**src/rtl/rv32i_types.sv**
```systemverilog
// Shared RV32I control/register encodings and the EX->MEM buffer entry layout.
// Imported by the memory-stage FIFO and its mask generator.
package rv32i_types;

  typedef enum logic [6:0] {
    op_lui   = 7'b0110111,
    op_auipc = 7'b0010111,
    op_jal   = 7'b1101111,
    op_jalr  = 7'b1100111,
    op_br    = 7'b1100011,
    op_load  = 7'b0000011,
    op_store = 7'b0100011,
    op_imm   = 7'b0010011,
    op_reg   = 7'b0110011,
    op_csr   = 7'b1110011
  } rv32i_opcode;

  typedef enum logic [2:0] {
    lb  = 3'b000,
    lh  = 3'b001,
    lw  = 3'b010,
    lbu = 3'b100,
    lhu = 3'b101
  } load_funct3_t;

  typedef enum logic [2:0] {
    sb = 3'b000,
    sh = 3'b001,
    sw = 3'b010
  } store_funct3_t;

  typedef enum logic [2:0] {
    beq  = 3'b000,
    bne  = 3'b001,
    blt  = 3'b100,
    bge  = 3'b101,
    bltu = 3'b110,
    bgeu = 3'b111
  } branch_funct3_t;

  // Opcode is kept as raw bits so undefined encodings can travel down the pipe and trap.
  typedef struct packed {
    logic [6:0] opcode;
    logic [2:0] funct3;
    logic [6:0] funct7;
    logic       mem_read;
    logic       mem_write;
    logic       load_regfile;
  } rv32i_control_word;

  typedef struct packed {
    logic [4:0] rs1;
    logic [4:0] rs2;
    logic [4:0] rd;
  } rv32i_reg_word;

  typedef struct packed {
    logic [31:0]       pc;
    rv32i_control_word ctrl;
    rv32i_reg_word     regs;
    logic              br_en;
    logic [31:0]       alu_res;
    logic [31:0]       wdata;
    logic [3:0]        wmask;
    logic [3:0]        rmask;
    logic              trap;
  } mem_stage_entry_t;

endpackage

```
**src/rtl/mem_mask_gen.sv**
```systemverilog
// Byte-lane masks and trap detection for an instruction entering the memory stage.
// Purely combinational; evaluated once per enqueue and stored with the entry.
module mem_mask_gen
  import rv32i_types::*;
#(
  parameter int MISALIGN_TRAP = 1
) (
  input  logic [6:0] opcode,
  input  logic [2:0] funct3,
  input  logic [1:0] addr_lsb,
  output logic [3:0] wmask,
  output logic [3:0] rmask,
  output logic       trap
);

  logic [3:0] wmask_raw;
  logic [3:0] rmask_raw;
  logic       bad_op;
  logic       misaligned;

  always_comb begin
    wmask_raw  = 4'b0000;
    rmask_raw  = 4'b0000;
    bad_op     = 1'b0;
    misaligned = 1'b0;
    case (opcode)
      op_lui, op_auipc, op_jal, op_jalr, op_imm, op_reg, op_csr: ;
      op_br: begin
        case (funct3)
          beq, bne, blt, bge, bltu, bgeu: ;
          default: bad_op = 1'b1;
        endcase
      end
      op_load: begin
        case (funct3)
          lw: begin
            rmask_raw  = 4'b1111;
            misaligned = (addr_lsb != 2'b00);
          end
          lh, lhu: begin
            rmask_raw  = 4'b0011 << addr_lsb;
            misaligned = addr_lsb[0];
          end
          lb, lbu: rmask_raw = 4'b0001 << addr_lsb;
          default: bad_op = 1'b1;
        endcase
      end
      op_store: begin
        case (funct3)
          sw: begin
            wmask_raw  = 4'b1111;
            misaligned = (addr_lsb != 2'b00);
          end
          sh: begin
            wmask_raw  = 4'b0011 << addr_lsb;
            misaligned = addr_lsb[0];
          end
          sb: wmask_raw = 4'b0001 << addr_lsb;
          default: bad_op = 1'b1;
        endcase
      end
      default: bad_op = 1'b1;
    endcase
  end

  // A trapping access must never touch memory, so its lanes are suppressed.
  assign trap  = bad_op | ((MISALIGN_TRAP != 0) & misaligned);
  assign wmask = trap ? 4'b0000 : wmask_raw;
  assign rmask = trap ? 4'b0000 : rmask_raw;

endmodule

```
**src/rtl/mem_stage_fifo.sv**
```systemverilog
// Small circular buffer between EX and MEM; masks and trap are resolved at enqueue
// so the MEM side sees registered, ready-to-use byte lanes.
module mem_stage_fifo
  import rv32i_types::*;
#(
  parameter int DEPTH         = 2,
  parameter int MISALIGN_TRAP = 1
) (
  input  logic                       clk,
  input  logic                       rst,
  input  logic                       flush,
  input  logic                       in_valid,
  output logic                       in_ready,
  input  logic [31:0]                in_pc,
  input  rv32i_control_word          in_ctrl,
  input  rv32i_reg_word              in_regs,
  input  logic                       in_br_en,
  input  logic [31:0]                in_alu_res,
  input  logic [31:0]                in_wdata,
  output logic                       out_valid,
  input  logic                       out_ready,
  output logic [31:0]                out_pc,
  output rv32i_control_word          out_ctrl,
  output rv32i_reg_word              out_regs,
  output logic                       out_br_en,
  output logic [31:0]                out_alu_res,
  output logic [31:0]                out_wdata,
  output logic [31:0]                out_addr_aligned,
  output logic [1:0]                 out_shift,
  output logic [3:0]                 out_wmask,
  output logic [3:0]                 out_rmask,
  output logic                       out_trap,
  output logic [$clog2(DEPTH+1)-1:0] count
);

  localparam int PTR_W = (DEPTH > 1) ? $clog2(DEPTH) : 1;
  localparam int CNT_W = $clog2(DEPTH + 1);

  mem_stage_entry_t mem_q [DEPTH];
  mem_stage_entry_t mem_d [DEPTH];
  logic [PTR_W-1:0] wr_ptr_q, wr_ptr_d;
  logic [PTR_W-1:0] rd_ptr_q, rd_ptr_d;
  logic [CNT_W-1:0] count_q, count_d;

  mem_stage_entry_t new_entry;
  mem_stage_entry_t head_entry;
  logic [3:0]       gen_wmask;
  logic [3:0]       gen_rmask;
  logic             gen_trap;
  logic             enq;
  logic             deq;

  // Explicit wrap keeps non-power-of-two depths from walking past the last slot.
  function automatic logic [PTR_W-1:0] ptr_inc(input logic [PTR_W-1:0] ptr);
    return (ptr == PTR_W'(DEPTH - 1)) ? '0 : ptr + 1'b1;
  endfunction

  mem_mask_gen #(
    .MISALIGN_TRAP(MISALIGN_TRAP)
  ) u_mask_gen (
    .opcode  (in_ctrl.opcode),
    .funct3  (in_ctrl.funct3),
    .addr_lsb(in_alu_res[1:0]),
    .wmask   (gen_wmask),
    .rmask   (gen_rmask),
    .trap    (gen_trap)
  );

  always_comb begin
    new_entry         = '0;
    new_entry.pc      = in_pc;
    new_entry.ctrl    = in_ctrl;
    new_entry.regs    = in_regs;
    new_entry.br_en   = in_br_en;
    new_entry.alu_res = in_alu_res;
    new_entry.wdata   = in_wdata;
    new_entry.wmask   = gen_wmask;
    new_entry.rmask   = gen_rmask;
    new_entry.trap    = gen_trap;
  end

  assign out_valid = (count_q != '0);
  assign in_ready  = (count_q < CNT_W'(DEPTH)) | out_ready;
  assign enq       = in_valid & in_ready & ~flush;
  assign deq       = out_valid & out_ready & ~flush;
  assign count     = count_q;

  always_comb begin
    mem_d    = mem_q;
    wr_ptr_d = wr_ptr_q;
    rd_ptr_d = rd_ptr_q;
    count_d  = count_q;
    if (flush) begin
      wr_ptr_d = '0;
      rd_ptr_d = '0;
      count_d  = '0;
    end else begin
      if (enq) begin
        mem_d[wr_ptr_q] = new_entry;
        wr_ptr_d        = ptr_inc(wr_ptr_q);
      end
      if (deq) begin
        rd_ptr_d = ptr_inc(rd_ptr_q);
      end
      if (enq && !deq) begin
        count_d = count_q + 1'b1;
      end else if (!enq && deq) begin
        count_d = count_q - 1'b1;
      end
    end
  end

  always_ff @(posedge clk or posedge rst) begin
    if (rst) begin
      for (int i = 0; i < DEPTH; i++) begin
        mem_q[i] <= '0;
      end
      wr_ptr_q <= '0;
      rd_ptr_q <= '0;
      count_q  <= '0;
    end else begin
      mem_q    <= mem_d;
      wr_ptr_q <= wr_ptr_d;
      rd_ptr_q <= rd_ptr_d;
      count_q  <= count_d;
    end
  end

  // Stale slot contents are hidden while empty so MEM never sees leftover data.
  always_comb begin
    head_entry = '0;
    if (out_valid) begin
      head_entry = mem_q[rd_ptr_q];
    end
  end

  assign out_pc           = head_entry.pc;
  assign out_ctrl         = head_entry.ctrl;
  assign out_regs         = head_entry.regs;
  assign out_br_en        = head_entry.br_en;
  assign out_alu_res      = head_entry.alu_res;
  assign out_wdata        = head_entry.wdata;
  assign out_addr_aligned = {head_entry.alu_res[31:2], 2'b00};
  assign out_shift        = head_entry.alu_res[1:0];
  assign out_wmask        = head_entry.wmask;
  assign out_rmask        = head_entry.rmask;
  assign out_trap         = head_entry.trap;

endmodule

```
**config.mk**
```make
export PLATFORM = asap7
export DESIGN_NAME = mem_stage_fifo
export DESIGN_NICKNAME = d
export VERILOG_FILES = /design/src/rtl/rv32i_types.sv /design/src/rtl/mem_mask_gen.sv /design/src/rtl/mem_stage_fifo.sv
export SDC_FILE = /design/constraint.sdc
export NUM_CORES = 1
export LEC_CHECK = 0
export BUFFER_PORTS_ARGS = -buffer_cell BUFx2_ASAP7_75t_R
export CAP_MARGIN = 20
export CORE_ASPECT_RATIO = 0.8
export CORE_UTILIZATION = 35
export CORNER = BC
export CTS_BUF_LIST = BUFx4_ASAP7_75t_R BUFx8_ASAP7_75t_R
export DETAILED_ROUTE_END_ITERATION = 10
export GPL_ROUTABILITY_DRIVEN = 0
export GPL_TIMING_DRIVEN = 0
export MAX_ROUTING_LAYER = M5
export PLACE_DENSITY = 0.61
export SLEW_MARGIN = 20
export SYNTH_ARGS = -nofsm -noshare
export SYNTH_HDL_FRONTEND = slang
export SYNTH_SLANG_ARGS = --single-unit
```
**constraint.sdc**
```tcl
# times in ps, capacitances in fF
create_clock -name clk -period 670 [get_ports clk]
set_clock_uncertainty 15 [all_clocks]
set_input_delay 67 -clock clk [delete_from_list [all_inputs] [get_ports clk]]
set_output_delay 67 -clock clk [all_outputs]
set_load 5 [all_outputs]
```
## Word-level counts from Yosys, hierarchy flattened

Index checks and enable logic that the tools add are counted.

- $add $sub $neg: 4
- Order comparisons: 4
- Equality and inequality tests: 16
- Shift-type cells: 2
- Multiplexer cells: 29
- Bitwise logic cells: 9
- Reductions and logical operators: 18

Operator list:

| kind | count |
|---|---|
| 2-to-1 mux 141 bit | 5 |
| bitwise mux 282 bit | 1 |
| demux 141 bit (select 1 bit) | 1 |
| == test 7 bit (second input constant) | 4 |
| case mux 4 bit (3 select lines) | 2 |
| == test 7 x 6 -> 1 bit (second input constant) | 3 |
| 2-to-1 mux 4 bit | 4 |
| == test 7 x 5 -> 1 bit (second input constant) | 2 |
| == test 3 bit (second input constant) | 4 |
| 2-to-1 mux 1 bit | 9 |
| nonzero test 2 bit | 4 |
| == test 7 x 2 -> 1 bit (second input constant) | 1 |
| OR reduction 7 bit | 1 |
| 2-to-1 mux 2 bit | 3 |
| case mux 1 bit (2 select lines) | 3 |
| OR reduction 6 bit | 1 |
| OR reduction 5 bit | 1 |
| AND 1 bit | 4 |
| greater-or-equal comparator 2 bit (second input constant) | 2 |
| inverter 1 -> 2 bit | 2 |
| case mux 1 bit (4 select lines) | 1 |
| OR reduction 2 bit | 2 |
| left shift 1 x 2 -> 4 bit (first input constant) | 1 |
| left shift 2 x 2 -> 4 bit (first input constant) | 1 |
| other kinds (15) | 20 |

- Register bits after elaboration: 286
- Bits of input ports: 137
- Word-level logic and storage cells: 117

## Longest topological paths before layout

Gate-level depths: netlist of the first run.

- Word-level depth: 9
- Gate-level depth with buffers: 10
- Gate-level depth less buffers: 5

## Cells and area by module

Synthesis of the first run repeated with hierarchy kept, for this count alone.

- Cell total of the unflattened synthesis: 1503
- Area, all modules: 221.951 um2

By module, submodules not included:

| module | instances | cells each | area an instance (um2) |
|---|---|---|---|
| mem_stage_fifo | 1 | 1446 | 216.148 |
| mem_mask_gen | 1 | 57 | 5.803 |

## Worst setup path before layout of the first run

OpenSTA, ideal clock, no wires.

- Path type: flip-flop to output port
- From: reg count_q[0] (netlist: count[0])
- To: out out_alu_res[10]
- Arrival time: 179.1 ps
- Setup slack: 408.9 ps
- Stages on the path, launching flop included: 6
- Cell sequence: DFFASRHQNx1 > NAND2x1 > BUFx2 > BUFx2 > OA211x2 > BUFx2

- Word-level cells in the longest chain between the ends: 2

RTL lines:

| item | line | RTL |
|---|---|---|
| start: declaration | mem_stage_fifo.sv:43 | `logic [CNT_W-1:0] count_q, count_d;` |
| start signal: assignment | mem_stage_fifo.sv:125 | `count_q <= count_d;` |
| nonzero test 2 bit | mem_stage_fifo.sv:82 | `assign out_valid = (count_q != '0);` |
| 2-to-1 mux 141 bit | mem_stage_fifo.sv:132 | `if (out_valid) begin` |
| end: declaration | mem_stage_fifo.sv:26 | `output logic [31:0] out_alu_res,` |

Every way passes these cells.

## Worst setup path in the final report of the first run

- From: reg count_q[0] (netlist: count[0])
- To: out out_shift[1]

- Word-level cells in the longest chain between the ends: 2

RTL lines:

| item | line | RTL |
|---|---|---|
| nonzero test 2 bit | mem_stage_fifo.sv:82 |  |
| 2-to-1 mux 141 bit | mem_stage_fifo.sv:132 |  |
| end: declaration | mem_stage_fifo.sv:29 | `output logic [1:0] out_shift,` |

Every way passes these cells.

==> results.cfg, run 1 <==
[hold_path]
hold_end = mem_q[211]$_DFFE_PP0P_
hold_class = input port to flop
worstHoldPathCells = 2
holdCritStartpoint = in_alu_res[29]

[setup_path]
worstSetupPathType = flop to output port
cp.arrival_ps = 300
r2r-start = count[1]$_DFFE_PP0P_
slowest_stage = DFFASRHQNx1
r2r_slack_ps = 429
r2r-end = mem_q[184]$_DFFE_PP0P_
cpPeakStageDelay_ps = 55
crit_required_ps = 588
path_cells = NAND2x1, BUFx2, BUFx2, OA211x2, BUFx2, BUFx2
crit_path_end_kind = output port
crit_path_frequent_cell = BUFx2
critical_path.max_fanout = 10
startpoint_type = flop
r2r_cells = 9

[route]
viasPerCell = 6.86
num_vias = 16800
wl_per_cell_um = 2.48
drt_wl_total_um = 6070
drtAntennaViolNets = 0
drt_iter0_drc = 315
route.detailed.drc = 0
first_pass_iters = 4

[yosys]
yosysMostFrequentCell = NAND2x1
netlist_top_cells_count = NAND2x1, DFFASRHQNx1, OA21x2
synth_area_leaders = DFFASRHQNx1, OA21x2, NAND2x1
synth_ff_type = DFFASRHQNx1
yosys_warnings = 1
synthArstFlopShare_pct = 100
netlist_instances = 1508
synth.distinct_cells = 34
yosys.area.top_type = DFFASRHQNx1
synth_top_area_share_pct = 49.3
synth_seq_cells = 286
avgSynthCellArea_um2 = 0.146
syn-cell-area_um2 = 220
synth_seq_area_share_pct = 49.3

[cells_and_area]
nFillCells = 3240
layout-drive-gt1-share_pct = 51.7
area_growth_pct = 26.2
regArea_um2 = 108
final_core_util_pct = 44.8
nNetsFinal = 2353
n_antenna_cell = 0
layoutNonFillerInstCount = 2446
multiInputGateArea_um2 = 90.1
finalInstanceArea_um2 = 277

[global_routing]
track_usage_pct = 12.8
overflow = 0
grt_pass1_wl_um = 8930
grt_max_degree = 46
grt_pass1_vias = 15300

[power]
p_comb_share_pct = 33.7
max-vdd-ir-drop_uv = 2490
p_clk_share_pct = 26.0
leakagePower_nw = 152
p_switching_mw = 0.714
p_per_area_nw_per_um2 = 8140
swShare_pct = 31.6
p_seq_share_pct = 40.3
internal_power_mw = 1.54

[placement]
placed_area_um2 = 263
io_buffer_count = 309
dp.cells = 2316
detailed_place_hpwl_um = 4310

[clocking]
cts_sinks = 286
h-tree-depth = 2
insertion_delay_ps = 65
postCtsSetupBuffers = 0
clk_path_buf_depth = 3
numCtsBuffers = 36
clkTransAtPathRegs_ps = 12
cts_tree = built
cts_root_buf = BUFx8

[die]
rows = 82
core_um2 = 619
initial_core_util_pct = 35.5
pin_count = 316
die_w_um = 30.0
die_area_um2 = 733
die_h_um = 24.4

[job]
cap_viol_max_count = 0

[timing]
setup_violations = 0
rsz0062_at_grt = no
fmax_mhz = 2620
maxSlewViolCount = 0
slew_headroom_pct = 68.9
hold_viol_final = 0
period_needed_ps = 382
fin_crit_sh_pct = 57.0
worst_pin_slew_ps = 99.6

[outcome]
status = finished clean
-- cell families after synthesis --
logic type	share of synthesized area (%)
AO/OA/AOI/OAI	22.3
XOR/XNOR	0.146
buffers and inverters	9.64
flip-flops	49.3
other	0.0398
AND/OR/NAND/NOR	18.6
-- what timing repair did --
| action | 4_1_cts | 5_1_grt |
|---|---|---|
| hold buffers | 57 | 11 |
| resized for setup | 0 | 0 |
| hold endpoints to repair | 57 | 11 |
-- metal layers --
layer | global-route usage [%] | wire, um | part of all wire (%) | vias to the layer above
M1 | - | - | - | 6011
M2 | 24.0 | 2470 | 41 | 9449
M3 | 18.8 | 2770 | 46 | 1061
M4 | 2.74 | 552 | 9.1 | 263
M5 | 2.67 | 276 | 4.5 | 0
M6 | - | 0 | 0 | 0
M7 | - | 0 | 0 | -
-- flip-flops by register name, indices dropped and copies added (netlist names) --
signal / flops
wr_ptr_q: 1
count: 2
rd_ptr_q: 1
mem_q: 282
-- power groups by stage --
stage                     registers [mW]  clock network (mW)  logic, mW
after global routing               0.919               0.616      0.797
after CTS                          0.912               0.595      0.763
after floorplan                    0.935                   0      0.603
after global placement             0.949                   0      0.741
after detailed placement           0.924                   0      0.751
final                              0.911               0.587      0.762
-- metrics by stage --
| step | power [mW] | hold WS, ps | setup slack (ps) | TNS [ps] |
|---|---|---|---|---|
| after floorplan | 1.54 | 31.1 | 42.3 | 0 |
| after global placement | 1.69 | 32.4 | -142 | -36503 |
| after detailed placement | 1.67 | 32.6 | 351 | 0 |
| after CTS | 2.27 | 0.0744 | 280 | 0 |
| after global routing | 2.33 | 0.0431 | 270 | 0 |
| final | 2.26 | 3.36 | 288 | 0 |
-- critical path: cells and delay by family, from the launching register on --
| kind | cells | cell delay [ps] |
|---|---|---|
| flops | 1 | 55 |
| simple gates | 1 | 45 |
| buf+inv | 4 | 99 |
| compound gates | 1 | 27 |
-- final cells by class --
class	count	area share (%)
clock inverters	6	0.142
flip-flops and latches	286	39.1
well taps	206	2.17
inverters	162	2.56
multi-input cells	909	32.5
clock buffers	56	3.24
tie cells	288	4.54
repair buffers	384	10.7
plain buffers	149	5.08
-- cell usage in the layout (no fill, tap or decap), types with 2 or more instances in the layout --
| master | instances |
|---|---|
| NAND2x1 | 288 |
| BUFx4 | 11 |
| AND3x1 | 11 |
| OA21x2 | 272 |
| INVx1 | 161 |
| BUFx16f | 7 |
| BUFx3 | 28 |
| AND4x1 | 6 |
| OR2x2 | 125 |
| AO211x2 | 2 |
| INVx3 | 2 |
| OA211x2 | 142 |
| NOR2x1 | 7 |
| AO31x2 | 6 |
| AND2x2 | 7 |
| TIEHIx1 | 286 |
| OR3x1 | 5 |
| AO22x1 | 6 |
| INVx2 | 4 |
| AND2x4 | 2 |
| DFFASRHQNx1 | 286 |
| BUFx6f | 18 |
| BUFx2 | 472 |
| AND5x1 | 2 |
| BUFx12f | 8 |
| TIELOx1 | 2 |
| AOI21x1 | 2 |
| AO21x1 | 14 |
| OR4x1 | 3 |
| BUFx8 | 45 |
-- how the worst max path moves through the flow --
| stage | from | to | cells past startpoint |
|---|---|---|---|
| after global placement | rst | mem_q[17]$_DFFE_PP0P_ | 2 |
| final | count[0]$_DFFE_PP0P_ | out_shift[1] | 6 |
| after CTS | count[0]$_DFFE_PP0P_ | out_shift[1] | 6 |
| after global routing | count[0]$_DFFE_PP0P_ | out_shift[1] | 6 |
| after floorplan | rst | count[0]$_DFFE_PP0P_ | 1 |
| after detailed placement | count[0]$_DFFE_PP0P_ | out_shift[1] | 6 |
Note: power is estimated with default switching activity, not from simulation.
==> inputs of run 2 (changes only) <==
--- a/config.mk
+++ b/config.mk
@@ -15,7 +15,7 @@
 export GPL_ROUTABILITY_DRIVEN = 0
 export GPL_TIMING_DRIVEN = 0
 export MAX_ROUTING_LAYER = M5
-export PLACE_DENSITY = 0.61
+export PLACE_DENSITY = 0.63
 export SLEW_MARGIN = 20
 export SYNTH_ARGS = -nofsm -noshare
 export SYNTH_HDL_FRONTEND = slang
==> constraint.sdc (replaced) <==
# times in ps, capacitances in fF
create_clock -name clk -period 320 [get_ports clk]
set_clock_uncertainty 15 [all_clocks]
set_input_delay 32 -clock clk [delete_from_list [all_inputs] [get_ports clk]]
set_output_delay 32 -clock clk [all_outputs]
set_load 5 [all_outputs]
==> run 2 against run 1 <==
Hold slack improved by 0.20 ps. Via count up 9.7%. Critical endpoint is now out_alu_res[29]. Utilization is 4.4 points higher. Clock power grew 110%. Non-clock buffer count grew 388.
==> results.cfg, run 2 (synthesis results as in run 1) <==
[route]
drtAntennaViolNets = 0
wl_m2_um = 2550
wl_per_cell_um = 2.27
num_vias = 18400
wl_m3_um = 2950
viasPerCell = 6.51
drt_iter0_drc = 334
first_pass_iters = 4
drt_wl_total_um = 6420
m4_length_um = 653
route.detailed.drc = 0

[clocking]
clk_path_buf_depth = 3
insertion_delay_ps = 63
h-tree-depth = 2
cts_root_buf = BUFx8
cts_tree = built
numCtsBuffers = 36
cts_sinks = 286
clkTransAtPathRegs_ps = 12

[timing]
hold_viol_final = 0
whs_ps = 3.56
fin_crit_sh_pct = 96.2
maxSlewViolCount = 0
period_needed_ps = 308
worst_pin_slew_ps = 186
slew_headroom_pct = 41.9
rsz0062_at_grt = yes
fmax_mhz = 3250
setup_violations = 0
fin_ws_ps = 12.2

[hold_path]
hold_end = mem_q[35]$_DFFE_PP0P_
worstHoldPathCells = 5
hold_class = input port to flop
holdCritStartpoint = in_wdata[26]

[die]
die_h_um = 24.4
pin_count = 316
die_w_um = 30.0
initial_core_util_pct = 35.5
core_um2 = 619
die_area_um2 = 733
rows = 82

[cells_and_area]
nNetsFinal = 2741
final_common_cell = BUFx2
final_core_util_pct = 49.2
layout-drive-gt1-share_pct = 58.8
mostFrequentLayoutCells = BUFx2, NAND2x1, DFFASRHQNx1, TIEHIx1, OA21x2
n_antenna_cell = 0
largest_reg_flops = 282
area_growth_pct = 38.8
top_register = mem_q

[setup_path]
path_buf_inv = 5
critical_path.max_fanout = 10
path_cells = BUFx2, BUFx2, BUFx2, NAND2x1, OA211x2, BUFx2, BUFx2
critPathTopFamily = buffers and inverters
cpPeakStageDelay_ps = 39
r2r-end = mem_q[181]$_DFFE_PP0P_
crit_path_end_kind = output port
worstSetupPathType = flop to output port
r2r_cells = 10
r2r_slack_ps = 67
r2r-start = count[1]$_DFFE_PP0P_
crit_path_frequent_cell = BUFx2
cp.arrival_ps = 261
slowest_stage = DFFASRHQNx1
startpoint_type = flop
crit_required_ps = 273

[placement]
io_buffer_count = 309
dp_slack_ps = 41.8
detailed_place_hpwl_um = 4310

[global_routing]
track_usage_pct = 13.6
grt_pass1_wl_um = 9640
grt_pass1_vias = 17200
overflow = 0
grt_max_degree = 79

[power]
max-vdd-ir-drop_uv = 5580
leakagePower_nw = 169
p_per_area_nw_per_um2 = 16100

[job]
cap_viol_max_count = 0

[outcome]
status = finished clean
run 2: metal layers:
metal | vias up | part of all wire [%] | global-route usage [%]
M2 | 10200 | 40 | 25.6
M7 | - | 0 | -
M5 | 0 | 4.2 | 2.76
M6 | 0 | 0 | -
M4 | 256 | 10 | 2.63
M1 | 6783 | - | -
M3 | 1143 | 46 | 20.2
run 2: layout make-up:
cell class | instances | area [um2]
fill | 3299 | 314
sequential | 286 | 108
multi-input combinational | 909 | 90.1
timing repair buffer | 773 | 57.4
buffer | 148 | 14.1
tie | 288 | 12.6
clock buffer | 57 | 9.10
inverter | 162 | 7.16
tap | 206 | 6.01
clock inverter | 1 | 0.0583
run 2: stage by stage:
stage	cell area (um2)	power (mW)	cells	TNS [ps]
2_1_floorplan	232	3.20	1794	0
3_3_place_gp	261	3.51	2309	-28106
3_5_place_dp	262	3.50	2313	0
4_1_cts	305	4.93	2826	0
5_1_grt	305	5.08	2830	-0.257
6_report	305	4.92	2830	0
run 2: how the worst max path moves through the flow:
stage / depth (start not counted) / end / slack, ps / from
after floorplan: 1 / count[0]$_DFFE_PP0P_ / 4 / rst
after global placement: 2 / mem_q[17]$_DFFE_PP0P_ / -134 / rst
after detailed placement: 6 / out_shift[1] / 42 / count[0]$_DFFE_PP0P_
after CTS: 7 / out_shift[1] / 1 / rd_ptr_q$_DFFE_PP0P_
after global routing: 7 / out_alu_res[30] / -0.3 / rd_ptr_q$_DFFE_PP0P_
final: 7 / out_alu_res[29] / 12 / rd_ptr_q$_DFFE_PP0P_
run 2: worst reg2reg max path, stage delays in order, from the launching register on:
cell         delay [ps]
DFFASRHQNx1          42
BUFx6f               17
OR2x2                17
BUFx6f               13
NAND2x2               6
OR3x1                25
BUFx6f               19
BUFx3                26
NAND2x1              29
OA21x2               17
BUFx2                12
run 2: what timing repair did:
action	4_1_cts	5_1_grt
setup endpoints to repair	92	28
setup buffers	1	0
endpoints found under the hold margin	399	4
gates resized for setup	2	6
hold buffers	455	4
pin swaps	0	1
gates cloned	0	0
run 2: report_power, final:
group          switching [mW]  leakage (nW)  internal (mW)  total (mW)
registers               0.180          34.7           1.73        1.91
logic                   0.862           127          0.938        1.80
clock network           0.494          7.80          0.720        1.21
total                    1.54           169           3.39        4.92
==> inputs of run 3 (changes only) <==
--- a/config.mk
+++ b/config.mk
@@ -14,7 +14,6 @@
 export DETAILED_ROUTE_END_ITERATION = 10
 export GPL_ROUTABILITY_DRIVEN = 0
 export GPL_TIMING_DRIVEN = 0
-export MAX_ROUTING_LAYER = M5
 export PLACE_DENSITY = 0.63
 export SLEW_MARGIN = 20
 export SYNTH_ARGS = -nofsm -noshare
==> run 3 against run 2 <==
Non-clock buffer count decreased by 3. Sequential power barely moved. Critical path type unchanged. Clock-buffer cell count unchanged. Routed wire length up 0.16%. Final cell count is 0.11% lower. Via count is 0.41% higher. Clock power is essentially flat. Global-route usage is 3.2 points lower. First-iteration DRC count up 12%. Power barely moved. Critical path depth did not move. Design area barely moved. Largest cell class unchanged.
==> results.cfg, run 3 (synthesis results as in run 1) <==
[clocking]
cts_root_buf = BUFx8
insertion_delay_ps = 63
clkTransAtPathRegs_ps = 12
cts_sinks = 286
numCtsBuffers = 36
h-tree-depth = 2
clk_path_buf_depth = 3
cts_tree = built

[setup_path]
path_cells = BUFx2, BUFx2, BUFx2, NAND2x1, OA211x2, BUFx2, BUFx2
r2r_slack_ps = 67
critical_path.max_fanout = 10
slowest_stage = DFFASRHQNx1
r2r-end = mem_q[181]$_DFFE_PP0P_
crit_path_end_kind = output port
worstSetupPathType = flop to output port
cpPeakStageDelay_ps = 39
path_buf_inv = 5
crit_path_frequent_cell = BUFx2
r2r_cells = 10
critPathTopFamily = buffers and inverters
cp.arrival_ps = 259
crit_required_ps = 273
startpoint = rd_ptr_q$_DFFE_PP0P_
endpoint = out_alu_res[29]
r2r-start = count[1]$_DFFE_PP0P_
startpoint_type = flop
crit_cells = 7

[power]
p_clk_share_pct = 24.6
leakagePower_nw = 169
p_switching_mw = 1.53
p_comb_share_pct = 36.6
p_per_area_nw_per_um2 = 16200
internal_power_mw = 3.39
max-vdd-ir-drop_uv = 5580
swShare_pct = 31.2
p_seq_share_pct = 38.8

[timing]
setup_violations = 0
slew_headroom_pct = 23.5
fin_crit_sh_pct = 95.6
worst_pin_slew_ps = 245
period_needed_ps = 306
fmax_mhz = 3270
hold_viol_final = 0
maxSlewViolCount = 0
rsz0062_at_grt = yes

[cells_and_area]
n_antenna_cell = 0
final_common_cell = BUFx2
top_register = mem_q
finalInstanceArea_um2 = 305
layout-drive-gt1-share_pct = 58.7
largest_reg_flops = 282
nNetsFinal = 2738
nFillCells = 3302
area_growth_pct = 38.7
final_core_util_pct = 49.2
mostFrequentLayoutCells = BUFx2, NAND2x1, DFFASRHQNx1, TIEHIx1, OA21x2

[route]
drt_iter0_drc = 375
drtAntennaViolNets = 0
num_vias = 18500
wl_per_cell_um = 2.28
route.detailed.drc = 0
first_pass_iters = 4
viasPerCell = 6.54
drt_wl_total_um = 6430

[die]
rows = 82
pin_count = 316
die_area_um2 = 733
core_um2 = 619
die_h_um = 24.4
initial_core_util_pct = 35.5
die_w_um = 30.0

[hold_path]
holdCritStartpoint = in_alu_res[24]
hold_class = input port to flop

[placement]
placed_area_um2 = 262
io_buffer_count = 309
detailed_place_hpwl_um = 4310

[outcome]
status = finished clean

[job]
cap_viol_max_count = 0

[global_routing]
track_usage_pct = 10.4
grt_max_degree = 79
overflow = 0
grt_pass1_wl_um = 9630
grt_pass1_vias = 17300
==> run 3: cell count changes in the layout (fill, tap and decap cells not counted) <==
cell and change:
BUFx2 -2, BUFx3 -1
==> run 3: final cells by class <==
| class | count | area, um2 | share of cell area, % |
|---|---|---|---|
| flip-flops and latches | 286 | 108 | 35.6 |
| multi-input cells | 909 | 90.1 | 29.6 |
| repair buffers | 770 | 57.1 | 18.7 |
| plain buffers | 148 | 14.1 | 4.64 |
| tie cells | 288 | 12.6 | 4.13 |
| clock buffers | 57 | 9.10 | 2.99 |
| inverters | 162 | 7.16 | 2.35 |
| well taps | 206 | 6.01 | 1.97 |
| clock inverters | 1 | 0.0583 | 0.0191 |
==> run 3: timing repair <==
action                                  in CTS  in global routing
endpoints found under the setup margin      92                 28
hold buffers                               452                  4
resized for setup                            2                  5
hold endpoints to repair                   399                  4
setup buffers                                1                  0
pin swaps                                    0                  1
cloned                                       0                  0
==> run 3: how the worst min path moves through the flow <==
stage	end	slack, ps	cells past startpoint
after global placement	count[1]$_DFFE_PP0P_	30	2
after global routing	mem_q[17]$_DFFE_PP0P_	0.1	5
after floorplan	count[1]$_DFFE_PP0P_	13	1
after detailed placement	count[1]$_DFFE_PP0P_	30	2
after CTS	mem_q[75]$_DFFE_PP0P_	0.006	5
final	mem_q[65]$_DFFE_PP0P_	3	5
==> run 3: worst register-to-register path, stage delays in order, from the launching register on <==
cell         delay, ps
DFFASRHQNx1         42
BUFx6f              17
OR2x2               18
BUFx6f              13
NAND2x2              6
OR3x1               25
BUFx6f              19
BUFx3               26
NAND2x1             30
OA21x2              17
BUFx2               12
==> run 3: power groups by stage <==
stage	Clock, mW	Sequential, mW	Combinational [mW]
after global routing	1.28	1.93	1.88
after floorplan	0	1.94	1.26
after detailed placement	0	1.94	1.57
after CTS	1.23	1.91	1.79
after global placement	0	1.96	1.55
final	1.21	1.91	1.80
==> run 3: per-stage QoR <==
stage,power [mW],setup slack (ps),hold slack [ps],cells,TNS [ps]
finish,4.92,14.2,3.33,2827,0
floorplan,3.20,4.14,12.6,1794,0
detailed placement,3.50,41.9,29.9,2313,0
CTS,4.93,1.12,0.00625,2823,0
global placement,3.51,-135,29.6,2309,-28323
global route,5.08,-0.197,0.144,2827,-0.197
==> run 3: routing by layer <==
layer | GRT usage, % | wire (um) | vias up
M6 | 0 | 0 | 0
M1 | - | - | 6777
M3 | 20.2 | 2950 | 1193
M7 | 0 | 0 | -
M2 | 25.5 | 2540 | 10300
M4 | 2.63 | 650 | 259
M5 | 2.87 | 284 | 2
